--- src/rtl/bip_pkg.sv ---
// -----------------------------------------------------------------------------
// bip_pkg
// Shared definitions for the accumulator-processor control unit:
//   - opcode values (OP_HLT .. OP_SUBI)
//   - ALU function codes (ALU_ADD, ALU_SUB)
//   - FSM state encoding (2-bit)
//   - accumulator input mux encodings (SELA_*)
//   - ctrl_t: the control vector produced by the decoder and held by the FSM
// -----------------------------------------------------------------------------
package bip_pkg;

    localparam logic [4:0] OP_HLT  = 5'b00000;
    localparam logic [4:0] OP_STO  = 5'b00001;
    localparam logic [4:0] OP_LD   = 5'b00010;
    localparam logic [4:0] OP_LDI  = 5'b00011;
    localparam logic [4:0] OP_ADD  = 5'b00100;
    localparam logic [4:0] OP_ADDI = 5'b00101;
    localparam logic [4:0] OP_SUB  = 5'b00110;
    localparam logic [4:0] OP_SUBI = 5'b00111;

    localparam logic [5:0] ALU_ADD = 6'b100000;
    localparam logic [5:0] ALU_SUB = 6'b100010;

    localparam logic [1:0] SELA_ALU = 2'd0;
    localparam logic [1:0] SELA_IMM = 2'd1;
    localparam logic [1:0] SELA_RAM = 2'd2;

    typedef enum logic [1:0] {
        ST_IDLE  = 2'b00,
        ST_FETCH = 2'b01,
        ST_EXEC  = 2'b10,
        ST_HALT  = 2'b11
    } state_t;

    typedef struct packed {
        logic       pc_en;
        logic [1:0] sel_a;
        logic       sel_b;
        logic [5:0] alu_op;
        logic       wr_acc;
        logic       wr_ram;
        logic       rd_ram;
        logic       halt;     // opcode is HLT; steers the FSM, not a port
    } ctrl_t;

    // Quiescent control vector: used at reset and in every non-EXEC cycle.
    localparam ctrl_t CTRL_IDLE = '{
        pc_en:  1'b0,
        sel_a:  SELA_ALU,
        sel_b:  1'b0,
        alu_op: ALU_ADD,
        wr_acc: 1'b0,
        wr_ram: 1'b0,
        rd_ram: 1'b0,
        halt:   1'b0
    };

endpackage

--- src/rtl/bip_decoder.sv ---
// -----------------------------------------------------------------------------
// bip_decoder
// Purely combinational opcode decoder.
// Ports:
//   opcode  in  [bits_opcode-1:0]  opcode field of an instruction
//   ctrl    out ctrl_t             control vector for that opcode
// Unlisted opcodes decode as NOP (only pc_en set).
// -----------------------------------------------------------------------------
module bip_decoder
    import bip_pkg::*;
#(
    parameter int bits_opcode = 5
) (
    input  logic [bits_opcode-1:0] opcode,
    output ctrl_t                  ctrl
);

    always_comb begin
        // NOTE: every field gets a default before the case, so no path leaves
        // a bit unassigned and no latch is inferred.
        ctrl       = CTRL_IDLE;
        ctrl.pc_en = 1'b1;
        case (opcode)
            bits_opcode'(OP_HLT): begin
                ctrl.pc_en = 1'b0;
                ctrl.halt  = 1'b1;
            end
            bits_opcode'(OP_STO): begin
                ctrl.wr_ram = 1'b1;
            end
            bits_opcode'(OP_LD): begin
                ctrl.rd_ram = 1'b1;
                ctrl.sel_a  = SELA_RAM;
                ctrl.wr_acc = 1'b1;
            end
            bits_opcode'(OP_LDI): begin
                ctrl.sel_a  = SELA_IMM;
                ctrl.wr_acc = 1'b1;
            end
            bits_opcode'(OP_ADD), bits_opcode'(OP_SUB): begin
                ctrl.rd_ram = 1'b1;
                ctrl.sel_b  = 1'b0;
                ctrl.sel_a  = SELA_ALU;
                ctrl.wr_acc = 1'b1;
                ctrl.alu_op = (opcode == bits_opcode'(OP_SUB)) ? ALU_SUB : ALU_ADD;
            end
            bits_opcode'(OP_ADDI), bits_opcode'(OP_SUBI): begin
                ctrl.sel_b  = 1'b1;
                ctrl.sel_a  = SELA_ALU;
                ctrl.wr_acc = 1'b1;
                ctrl.alu_op = (opcode == bits_opcode'(OP_SUBI)) ? ALU_SUB : ALU_ADD;
            end
            default: ;  // NOP
        endcase
    end

endmodule

--- src/rtl/bip_control_unit.sv ---
// -----------------------------------------------------------------------------
// bip_control_unit
// Fetch/execute sequencer for the accumulator processor. Latches the fetched
// instruction, decodes it and drives registered datapath strobes for exactly
// one EXEC cycle per instruction (2 cycles per instruction).
// Optional build macro: BIP_CYCLE_COUNTER_EN adds cycle_count (CPI measurement).
// Ports:
//   clk          in   system clock (posedge)
//   rst          in   synchronous, active-high reset
//   run          in   start/continue execution
//   instr        in   instruction memory read data
//   pc_en        out  PC increment pulse
//   operand      out  latched immediate / data address
//   sel_a        out  accumulator input mux (ALU / imm / RAM)
//   sel_b        out  ALU B mux (RAM / imm)
//   alu_op       out  ALU function code
//   wr_acc       out  accumulator write strobe
//   wr_ram       out  data RAM write strobe
//   rd_ram       out  data RAM read enable
//   halted       out  FSM is in HALT
//   cycle_count  out  [31:0] FETCH+EXEC cycles since reset (macro only)
// -----------------------------------------------------------------------------
module bip_control_unit
    import bip_pkg::*;
#(
    parameter int bits_address = 11,
    parameter int bits_opcode  = 5
) (
    input  logic                            clk,
    input  logic                            rst,
    input  logic                            run,
    input  logic [bits_opcode+bits_address-1:0] instr,
    output logic                            pc_en,
    output logic [bits_address-1:0]         operand,
    output logic [1:0]                      sel_a,
    output logic                            sel_b,
    output logic [5:0]                      alu_op,
    output logic                            wr_acc,
    output logic                            wr_ram,
    output logic                            rd_ram,
    output logic                            halted
`ifdef BIP_CYCLE_COUNTER_EN
    ,
    output logic [31:0]                     cycle_count
`endif
);

    state_t                  state, next_state;
    ctrl_t                   dec_ctrl, ctrl_d, ctrl_q;
    logic [bits_address-1:0] ir_operand;

    // Decode straight from the memory bus during FETCH so the registered
    // strobes are already valid in the EXEC cycle.
    bip_decoder #(
        .bits_opcode (bits_opcode)
    ) u_decoder (
        .opcode (instr[bits_opcode+bits_address-1:bits_address]),
        .ctrl   (dec_ctrl)
    );

    always_comb begin
        next_state = state;
        ctrl_d     = CTRL_IDLE;
        case (state)
            ST_IDLE:  next_state = run ? ST_FETCH : ST_IDLE;
            ST_FETCH: begin
                next_state = ST_EXEC;
                ctrl_d     = dec_ctrl;
            end
            // The instruction always completes; run only picks what follows.
            ST_EXEC: begin
                if (ctrl_q.halt) next_state = ST_HALT;
                else             next_state = run ? ST_FETCH : ST_IDLE;
            end
            ST_HALT:  next_state = ST_HALT;
            default:  next_state = ST_IDLE;
        endcase
    end

    always_ff @(posedge clk) begin
        // NOTE: state registers use non-blocking assignments so every register
        // samples pre-edge values regardless of statement order.
        if (rst) begin
            state      <= ST_IDLE;
            ctrl_q     <= CTRL_IDLE;
            ir_operand <= '0;
        end else begin
            state  <= next_state;
            ctrl_q <= ctrl_d;
            if (state == ST_FETCH) ir_operand <= instr[bits_address-1:0];
        end
    end

    assign pc_en   = ctrl_q.pc_en;
    assign sel_a   = ctrl_q.sel_a;
    assign sel_b   = ctrl_q.sel_b;
    assign alu_op  = ctrl_q.alu_op;
    assign wr_acc  = ctrl_q.wr_acc;
    assign wr_ram  = ctrl_q.wr_ram;
    assign rd_ram  = ctrl_q.rd_ram;
    assign operand = ir_operand;
    assign halted  = (state == ST_HALT);

`ifdef BIP_CYCLE_COUNTER_EN
    // Counts only active sequencing cycles; frozen in IDLE and HALT.
    always_ff @(posedge clk) begin
        if (rst)                                          cycle_count <= '0;
        else if (state == ST_FETCH || state == ST_EXEC)   cycle_count <= cycle_count + 32'd1;
    end
`endif

endmodule

--- config.mk ---
export PLATFORM = ihp-sg13g2
export DESIGN_NAME = bip_control_unit
export DESIGN_NICKNAME = d
export VERILOG_FILES = /design/src/rtl/bip_pkg.sv /design/src/rtl/bip_decoder.sv /design/src/rtl/bip_control_unit.sv
export SDC_FILE = /design/constraint.sdc
export NUM_CORES = 1
export LEC_CHECK = 0
export ABC_AREA = 0
export CAP_MARGIN = 25
export CORE_MARGIN = 25
export CORE_UTILIZATION = 35
export CTS_CLUSTER_SIZE = 6
export DETAILED_ROUTE_END_ITERATION = 16
export DONT_BUFFER_PORTS = 1
export PLACE_DENSITY = 0.56
export SYNTH_ARGS = -nofsm -noshare
export SYNTH_HDL_FRONTEND = slang
export SYNTH_SLANG_ARGS = --single-unit
--- constraint.sdc ---
create_clock -name clk -period 0.8 [get_ports clk]
set_input_delay 0.16 -clock clk [delete_from_list [all_inputs] [get_ports clk]]
set_output_delay 0.16 -clock clk [all_outputs]
set_load 0.01 [all_outputs]
==> impl_metrics.env, run 1 <==
export IMPL_hold_viol=0
export IMPL_maxSlewViolCount=0
export IMPL_wl_metal2_mm=2.04
export IMPL_start_util_pct=36.2
export IMPL_cts_inserted_buffers=5
export IMPL_dr_pass1_iters=2
export IMPL_cts_max_level=2
export IMPL_detail_route_antenna_nets=0
export IMPL_grt_ovfl_total=0
export IMPL_drv_fanout=1
export IMPL_cts_sinks=22
export IMPL_period_share_pct=102
export IMPL_rsz0062_at_grt="true"
export IMPL_leakage_nw=166
export IMPL_totalWireLength_mm=3.66
export IMPL_drive_above_1_share_pct=22.6
export IMPL_drt_iter0_drc=58
export IMPL_grt_start_max_net_pins=16
export IMPL_portBuffers=0
export IMPL_worstMarginPinSlew_ns=0.232
export IMPL_fin_area_mm2=0.00214
export IMPL_cp_startpoint="state[1]"
export IMPL_status="finished with violations"
export IMPL_clkSlewWorstSetupHoldPaths_ns=0.07
export IMPL_peakVddDrop_mv=6.62
export IMPL_synth_seq_cells=22
export IMPL_dp_cells=114
export IMPL_synthCells=94
export IMPL_path_max_fanout=4
export IMPL_max_freq_mhz=1230
export IMPL_power_mw=2.04
export IMPL_violations="max-fanout violations, negative setup slack"
export IMPL_synth_compound_area_share_pct=8.05
export IMPL_synthSimpleGateAreaFrac_pct=21.9
export IMPL_area_growth_syn_to_layout_pct=26.7
export IMPL_ys_seq_area_share_pct=63.7
export IMPL_path_class="reg -> reg"
export IMPL_clk_path_buf_depth=2
export IMPL_die_w_um=120
export IMPL_worst_setup_path_start_kind="flop"
export IMPL_synth_avg_cell_area_um2=18.0
export IMPL_core_mm2=0.00467
export IMPL_synth_distinct_cells=21
export IMPL_dieHeight_um=120
export IMPL_yosysWarningCount=1
export IMPL_end_kind="flop"
export IMPL_n_antenna_cell=0
export IMPL_wl_per_cell_um=27.5
export IMPL_synth_comb_area_leader="simple AND/OR/NAND/NOR gates"
export IMPL_finalNetCount=152
export IMPL_worstPathRequired_ns=0.89
export IMPL_final_min_clock_period_ns=0.814
export IMPL_worstPathArrival_ns=0.90
export IMPL_cts_tree="done"
export IMPL_gp_congestion=0.520
export IMPL_place_area_mm2=0.00184
export IMPL_drc_errors=0
export IMPL_vias=648
export IMPL_syn_area_mm2=0.00169
export IMPL_viasPerCell=4.87
export IMPL_nFillCells=286
export IMPL_hp_start="instr[12]"
export IMPL_synth_xor_area_share_pct=0
export IMPL_cap_viol_max_count=0
export IMPL_rows=18
export IMPL_top_layer="Metal4"
export IMPL_fin_tns_setup_ns=-0.0331
export IMPL_setup_viol=4
export IMPL_skew_ns=0.0117
export IMPL_hold_class="in -> reg"
export IMPL_timing_rr_start="state[1]"
export IMPL_cts_root_buf="buf_2"
export IMPL_antenna_found_initial=0
export IMPL_top_level_ports=44
export IMPL_layout_cells_non_filler=133
export IMPL_wl_metal4_um=7
export IMPL_grt_pass1_wl_mm=5.01
export IMPL_synthMuxAreaShare_pct=0
export IMPL_grt_usage_pct=3.53
export IMPL_die_area_mm2=0.0143
export IMPL_grt_pass1_vias=654
export IMPL_tap_cells=0
export IMPL_slew_headroom_pct=90.8
export IMPL_timing_hold_ws_ns=0.0477
export IMPL_dp_hpwl_mm=2.78
export IMPL_finalWorstSetupSlack_ns=-0.0138
export IMPL_routed_wl_metal3_mm=1.61
export IMPL_clk_latency_ns=0.20
export IMPL_p_per_area_mw_per_mm2=953
-- stage by stage --
step	setup WS, ns	util (%)
2_1_floorplan	0.0609	-
3_3_place_gp	-0.000507	39.3
3_5_place_dp	-0.00636	39.3
4_1_cts	-0.0142	41.8
5_1_grt	-0.0827	45.9
6_report	-0.0138	45.9
-- per-layer routing --
metal | vias up | track usage, %
Metal3 | 2 | 5.67
Metal2 | 281 | 8.80
Metal5 | - | 0
Metal1 | 365 | -
Metal4 | 0 | 0
-- cells in the mapped netlist --
cell      instances  share of area, %
nand2b_2          1              0.86
buf_1            10               4.3
nand2b_1          2               1.1
nor2b_1           1              0.54
nor2_1            5               2.1
nand3b_1          1              0.75
buf_2             1              0.54
nor2b_2           1              0.75
and4_1            1              0.86
and3_1            2               1.5
o21ai_1           1              0.54
nand3_1           1              0.54
tiehi             1              0.43
dfrbpq_1         22                64
a21oi_1          14               7.5
tielo             1              0.43
and2_1            1              0.54
nor4_2            1               1.3
nor3_1            3               1.6
nand2_1          22               9.4
inv_1             2              0.64
-- cells by family (layout without fill, tap and decap cells) --
| family | after synthesis | count (layout) |
|---|---|---|
| compound gates | 15 | 15 |
| other cells | 2 | 27 |
| simple gates | 42 | 42 |
| buf+inv | 13 | 27 |
| flops | 22 | 22 |
-- state kept, by name, indices dropped and copies added, names as in the netlist --
register / count
wr_acc: 1
alu_op: 1
state: 2
sel_a: 2
sel_b: 1
operand: 11
pc_en: 1
wr_ram: 1
rd_ram: 1
ctrl_q: 1
-- worst max-delay path: stages (launching register included) --
cell and delay [ns]:
dfrbpq_2 0.22, nand2b_2 0.13, nor4_2 0.18, and4_1 0.18
-- final cells by class --
cell class	instances	area (um2)	area share, %
inverters	2	10.9	0.508
repair buffers	18	241	11.3
flip-flops and latches	22	1080	50.5
clock inverters	2	10.9	0.508
clock buffers	5	45.4	2.12
tie cells	27	196	9.14
multi-input cells	57	557	26.0
-- repair_timing --
item / 4_1_cts / 5_1_grt
endpoints found under the setup margin: 11 / 18
hold buffers: 3 / 1
pin swaps: 3 / 4
hold endpoints to repair: 4 / 11
setup buffers: 2 / 7
resized for setup: 3 / 22
-- layout by cell type (no fill, tap or decap), drive strengths merged, types with 2 or more instances in the layout --
cell type	count
dfrbpq	22
dlygate4sd3	4
a21oi	14
inv	4
buf	19
nand2b	3
tielo	4
nand2	22
nor2	5
and3	2
nor2b	2
tiehi	23
nor3	3
-- final timing paths --
check | end | slack [ns] | cells past startpoint
max | sel_a[0] | -0.01 | 3
min | sel_a[0] | 0.05 | 1
max reg2reg | sel_a[0] | -0.01 | 3
min reg2reg | state[1] | 0.33 | 2
-- where the power goes --
part | internal [mW] | switching [mW]
Sequential | 1.52 | 0.0219
Combinational | 0.0637 | 0.0692
Clock | 0.133 | 0.235
Power figures use the tool's default switching activity.
==> inputs of run 2 (changes only) <==
--- a/config.mk
+++ b/config.mk
@@ -12,7 +12,7 @@
 export CTS_CLUSTER_SIZE = 6
 export DETAILED_ROUTE_END_ITERATION = 16
 export DONT_BUFFER_PORTS = 1
-export PLACE_DENSITY = 0.56
+export PLACE_DENSITY = 0.62
 export SYNTH_ARGS = -nofsm -noshare
 export SYNTH_HDL_FRONTEND = slang
 export SYNTH_SLANG_ARGS = --single-unit
==> impl_metrics.env, run 2 (synthesis gave the netlist of run 1 again) <==
export IMPL_skew_ns=0.00921
export IMPL_peakVddDrop_mv=17.0
export IMPL_wl_per_cell_um=28.3
export IMPL_hold_viol=0
export IMPL_tap_cells=0
export IMPL_final_cell_mix="tiehi, dfrbpq_1, nand2_1"
export IMPL_dp_cells=114
export IMPL_max_freq_mhz=1270
export IMPL_totalWireLength_mm=3.59
export IMPL_routed_wl_metal3_mm=1.79
export IMPL_grt_ovfl_total=0
export IMPL_grt_pass1_wl_mm=4.91
export IMPL_status="completed"
export IMPL_drt_iter0_drc=29
export IMPL_cts_root_buf="buf_2"
export IMPL_largest_reg_flops=11
export IMPL_hold_class="in -> reg"
export IMPL_p_per_area_mw_per_mm2=956
export IMPL_n_antenna_cell=0
export IMPL_final_common_cell="tiehi"
export IMPL_dieHeight_um=120
export IMPL_critPathBufInv=0
export IMPL_final_min_clock_period_ns=0.786
export IMPL_cts_sinks=22
export IMPL_maxSlewViolCount=0
export IMPL_crit_family="simple AND/OR/NAND/NOR gates"
export IMPL_rows=18
export IMPL_period_share_pct=98.3
export IMPL_vias=622
export IMPL_rsz0062_at_grt="true"
export IMPL_crit_chain="nand2b_2, nor4_2, and4_1"
export IMPL_path_class="reg -> reg"
export IMPL_setup_viol=0
export IMPL_drive_above_1_share_pct=24.4
export IMPL_drv_fanout=0
export IMPL_finalNetCount=146
export IMPL_worstPathRequired_ns=0.88
export IMPL_cts_inserted_buffers=5
export IMPL_area_growth_syn_to_layout_pct=26.0
export IMPL_max_stage_delay_ns=0.21
export IMPL_layout_cells_non_filler=127
export IMPL_grt_usage_pct=3.46
export IMPL_worstPathArrival_ns=0.87
export IMPL_fin_util_pct=45.6
export IMPL_start_util_pct=36.2
export IMPL_worst_setup_path_start_kind="flop"
export IMPL_die_area_mm2=0.0143
export IMPL_detail_route_antenna_nets=0
export IMPL_gp_congestion=0.551
export IMPL_dr_pass1_iters=4
export IMPL_drc_errors=0
export IMPL_portBuffers=0
export IMPL_timing_hold_ws_ns=0.00427
export IMPL_core_mm2=0.00467
export IMPL_clkSlewWorstSetupHoldPaths_ns=0.07
export IMPL_viasPerCell=4.90
export IMPL_worstMarginPinSlew_ns=0.175
export IMPL_die_w_um=120
export IMPL_wl_metal4_um=6
export IMPL_cts_tree="done"
export IMPL_dp_hpwl_mm=2.83
export IMPL_clk_latency_ns=0.20
export IMPL_top_level_ports=44
export IMPL_path_max_fanout=4
export IMPL_wl_metal2_mm=1.80
export IMPL_grt_start_max_net_pins=17
export IMPL_grt_pass1_vias=623
export IMPL_leakage_nw=168
export IMPL_slew_headroom_pct=93.0
export IMPL_cap_viol_max_count=0
export IMPL_crit_slowest_cell="dfrbpq_2"
export IMPL_pre_cts_slack_ns=0.0236
export IMPL_finalWorstSetupSlack_ns=0.0139
export IMPL_end_kind="flop"
export IMPL_cts_max_level=2
export IMPL_antenna_found_initial=0
export IMPL_clk_path_buf_depth=2
run 2: changes by cell type in the layout (fill, tap and decap cells not counted), sizes merged:
| cell | delta |
|---|---|
| buf | -6 |
run 2: worst reg2reg max path, stage by stage, from the launching register on:
cell,delay [ns]
dfrbpq_2,0.21
nand2b_2,0.12
nor4_2,0.15
and4_1,0.19
run 2: timing repair:
action | 4_1_cts | 5_1_grt
hold buffers | 0 | 4
setup buffers | 0 | 2
setup endpoints to repair | 5 | 16
pin swaps | 1 | 5
gates resized for setup | 4 | 14
endpoints found under the hold margin | 0 | 7
run 2: layout make-up:
class,instances,area (um2)
Clock buffer,5,45.4
Sequential cell,22,1080
Clock inverter,2,10.9
Inverter,2,10.9
Multi-Input combinational cell,57,572
Timing Repair Buffer,12,214
Tie cell,27,196
Fill cell,284,2540
run 2: per-layer routing:
metal	vias to the layer above	global-route usage, %	share of wire, %
Metal5	-	0	0
Metal4	0	0	0.17
Metal1	353	-	-
Metal3	2	6.00	50
Metal2	267	8.04	50
run 2: worst paths after layout:
check                           startpoint    endpoint  slack (ns)  cells after the start
worst max-delay path              state[1]    sel_a[0]        0.01                      3
worst max register to register    state[1]    sel_a[0]        0.01                      3
worst min register to register   ctrl_q[0]    state[1]        0.33                      2
worst min-delay path                   rst  operand[3]       0.004                      1
run 2: power by group:
part	switching [mW]	internal [mW]
Combinational	0.0691	0.0675
Clock	0.225	0.132
Sequential	0.0217	1.52
run 2: metrics by stage:
step / power, mW / area, um2 / TNS (ns)
finish: 2.04 / 2130 / 0
global route: 2.11 / 2130 / -0.407
CTS: 2.02 / 1970 / 0
detailed placement: 1.67 / 1910 / 0
global placement: 1.66 / 1910 / 0
floorplan: 1.63 / 1870 / 0
==> inputs of run 3 (changes only) <==
--- a/config.mk
+++ b/config.mk
@@ -12,7 +12,7 @@
 export CTS_CLUSTER_SIZE = 6
 export DETAILED_ROUTE_END_ITERATION = 16
 export DONT_BUFFER_PORTS = 1
-export PLACE_DENSITY = 0.62
+export PLACE_DENSITY = 0.6
 export SYNTH_ARGS = -nofsm -noshare
 export SYNTH_HDL_FRONTEND = slang
 export SYNTH_SLANG_ARGS = --single-unit
==> constraint.sdc (replaced) <==
create_clock -name clk -period 0.9 [get_ports clk]
set_input_delay 0.18 -clock clk [delete_from_list [all_inputs] [get_ports clk]]
set_output_delay 0.18 -clock clk [all_outputs]
set_load 0.01 [all_outputs]
==> impl_metrics.env, run 3 (synthesis gave the netlist of run 1 again) <==
export IMPL_start_util_pct=36.2
export IMPL_drt_iter0_drc=22
export IMPL_power_frac_comb_pct=3.8
export IMPL_slew_headroom_pct=93.2
export IMPL_period_share_pct=90.0
export IMPL_worstPathRequired_ns=0.98
export IMPL_gp_congestion=0.542
export IMPL_p_per_area_mw_per_mm2=927
export IMPL_vias=616
export IMPL_clk_path_buf_depth=2
export IMPL_setup_viol=0
export IMPL_worstPathArrival_ns=0.89
export IMPL_place_area_mm2=0.00181
export IMPL_end_kind="flop"
export IMPL_dr_pass1_iters=4
export IMPL_fin_area_mm2=0.00190
export IMPL_worst_setup_path_start_kind="flop"
export IMPL_detail_route_antenna_nets=0
export IMPL_layout_cells_non_filler=121
export IMPL_routed_wl_metal3_mm=1.72
export IMPL_portBuffers=0
export IMPL_cts_tree="done"
export IMPL_timing_rr_start="state[1]"
export IMPL_dp_cells=111
export IMPL_hold_class="in -> reg"
export IMPL_seqPwrFrac_pct=78.1
export IMPL_cts_max_level=2
export IMPL_totalWireLength_mm=3.37
export IMPL_crit_end="sel_a[0]"
export IMPL_drv_fanout=0
export IMPL_nFillCells=291
export IMPL_leakage_nw=179
export IMPL_die_area_mm2=0.0143
export IMPL_max_freq_mhz=1230
export IMPL_grt_ovfl_total=0
export IMPL_postCtsHoldBufs=0
export IMPL_worstMarginPinSlew_ns=0.171
export IMPL_grt_start_max_net_pins=17
export IMPL_cap_viol_max_count=0
export IMPL_drive_above_1_share_pct=9.09
export IMPL_dieHeight_um=120
export IMPL_final_min_clock_period_ns=0.810
export IMPL_peakVddDrop_mv=3.52
export IMPL_power_internal_mw=1.49
export IMPL_die_w_um=120
export IMPL_area_growth_syn_to_layout_pct=12.1
export IMPL_tap_cells=0
export IMPL_status="completed"
export IMPL_reg2reg_to="sel_a[0]"
export IMPL_clk_latency_ns=0.20
export IMPL_rr_worst_depth=3
export IMPL_seq_area_mm2=0.00108
export IMPL_path_class="reg -> reg"
export IMPL_timing_hold_ws_ns=0.0237
export IMPL_pwr_share_clk_pct=18.1
export IMPL_rows=18
export IMPL_drc_errors=0
export IMPL_fin_tns_setup_ns=0
export IMPL_hold_viol=0
export IMPL_cts_inserted_buffers=5
export IMPL_core_mm2=0.00467
export IMPL_clkSlewWorstSetupHoldPaths_ns=0.07
export IMPL_grt_pass1_wl_mm=4.71
export IMPL_power_mw=1.76
export IMPL_r2r_slack_ns=0.09
export IMPL_final_common_cell="tiehi"
export IMPL_cts_root_buf="buf_2"
export IMPL_swShare_pct=15.1
export IMPL_cts_sinks=22
export IMPL_wl_metal4_um=0
export IMPL_maxSlewViolCount=0
export IMPL_multiInputGateArea_um2=506
export IMPL_rsz0062_at_grt="false"
export IMPL_dp_hpwl_mm=2.86
export IMPL_grt_usage_pct=3.36
export IMPL_finalNetCount=140
export IMPL_wl_per_cell_um=27.8
export IMPL_wl_metal2_mm=1.65
export IMPL_grt_pass1_vias=609
export IMPL_top_level_ports=44
export IMPL_antenna_found_initial=0
export IMPL_n_antenna_cell=0
export IMPL_path_max_fanout=5
export IMPL_cp_startpoint="state[1]"
export IMPL_power_switching_uw=264
export IMPL_final_cell_mix="tiehi, nand2_1, dfrbpq_1"
export IMPL_viasPerCell=5.09
export IMPL_largest_reg_flops=11
export IMPL_skew_ns=0.00376
==> run 3: how the worst min path moves through the flow <==
stage | start | endpoint | slack, ns | cells past startpoint
floorplan | rst | operand[7] | 0.23 | 1
global placement | rst | operand[8] | 0.24 | 1
detailed placement | instr[12] | ctrl_q[0] | 0.24 | 1
CTS | rst | operand[8] | 0.02 | 1
global route | rst | operand[8] | 0.003 | 1
finish | rst | operand[8] | 0.02 | 1
==> run 3: layer usage <==
layer,track usage [%],vias up,share of wire (%)
Metal5,0,-,0
Metal1,-,343,-
Metal3,6.23,0,51
Metal2,7.30,273,49
Metal4,0,0,0
==> run 3: power by group through the flow <==
stage / sequential (mW) / clock (mW) / combinational (mW)
after global placement: 1.40 / 0 / 0.0587
after CTS: 1.37 / 0.335 / 0.0615
after detailed placement: 1.40 / 0 / 0.0614
after floorplan: 1.39 / 0 / 0.0588
final: 1.37 / 0.317 / 0.0670
after global routing: 1.37 / 0.373 / 0.0770
==> run 3: what timing repair did <==
action                                  4_1_cts  5_1_grt
setup buffers                                 0        3
endpoints found under the hold margin         0        0
endpoints found under the setup margin        0       14
resized for setup                             0        3
==> run 3: final cells by class <==
class                   instances  share of cell area [%]
flip-flops and latches         22                    57.0
multi-input cells              57                    26.7
tie cells                      27                    10.3
clock buffers                   5                    2.39
repair buffers                  6                    2.39
clock inverters                 2                   0.574
inverters                       2                   0.574
==> run 3: worst max-delay path, stage by stage, from the launching register on <==
cell,delay (ns)
dfrbpq_2,0.21
nand2b_2,0.13
nor4_2,0.18
and4_1,0.17
==> run 3: through the flow <==
step | util [%] | setup slack [ns]
after detailed placement | 38.8 | 0.0302
final | 40.6 | 0.0896
after CTS | 40.0 | 0.00659
after global routing | 40.6 | 0.00317
after global placement | 38.8 | 0.0647
after floorplan | - | 0.161
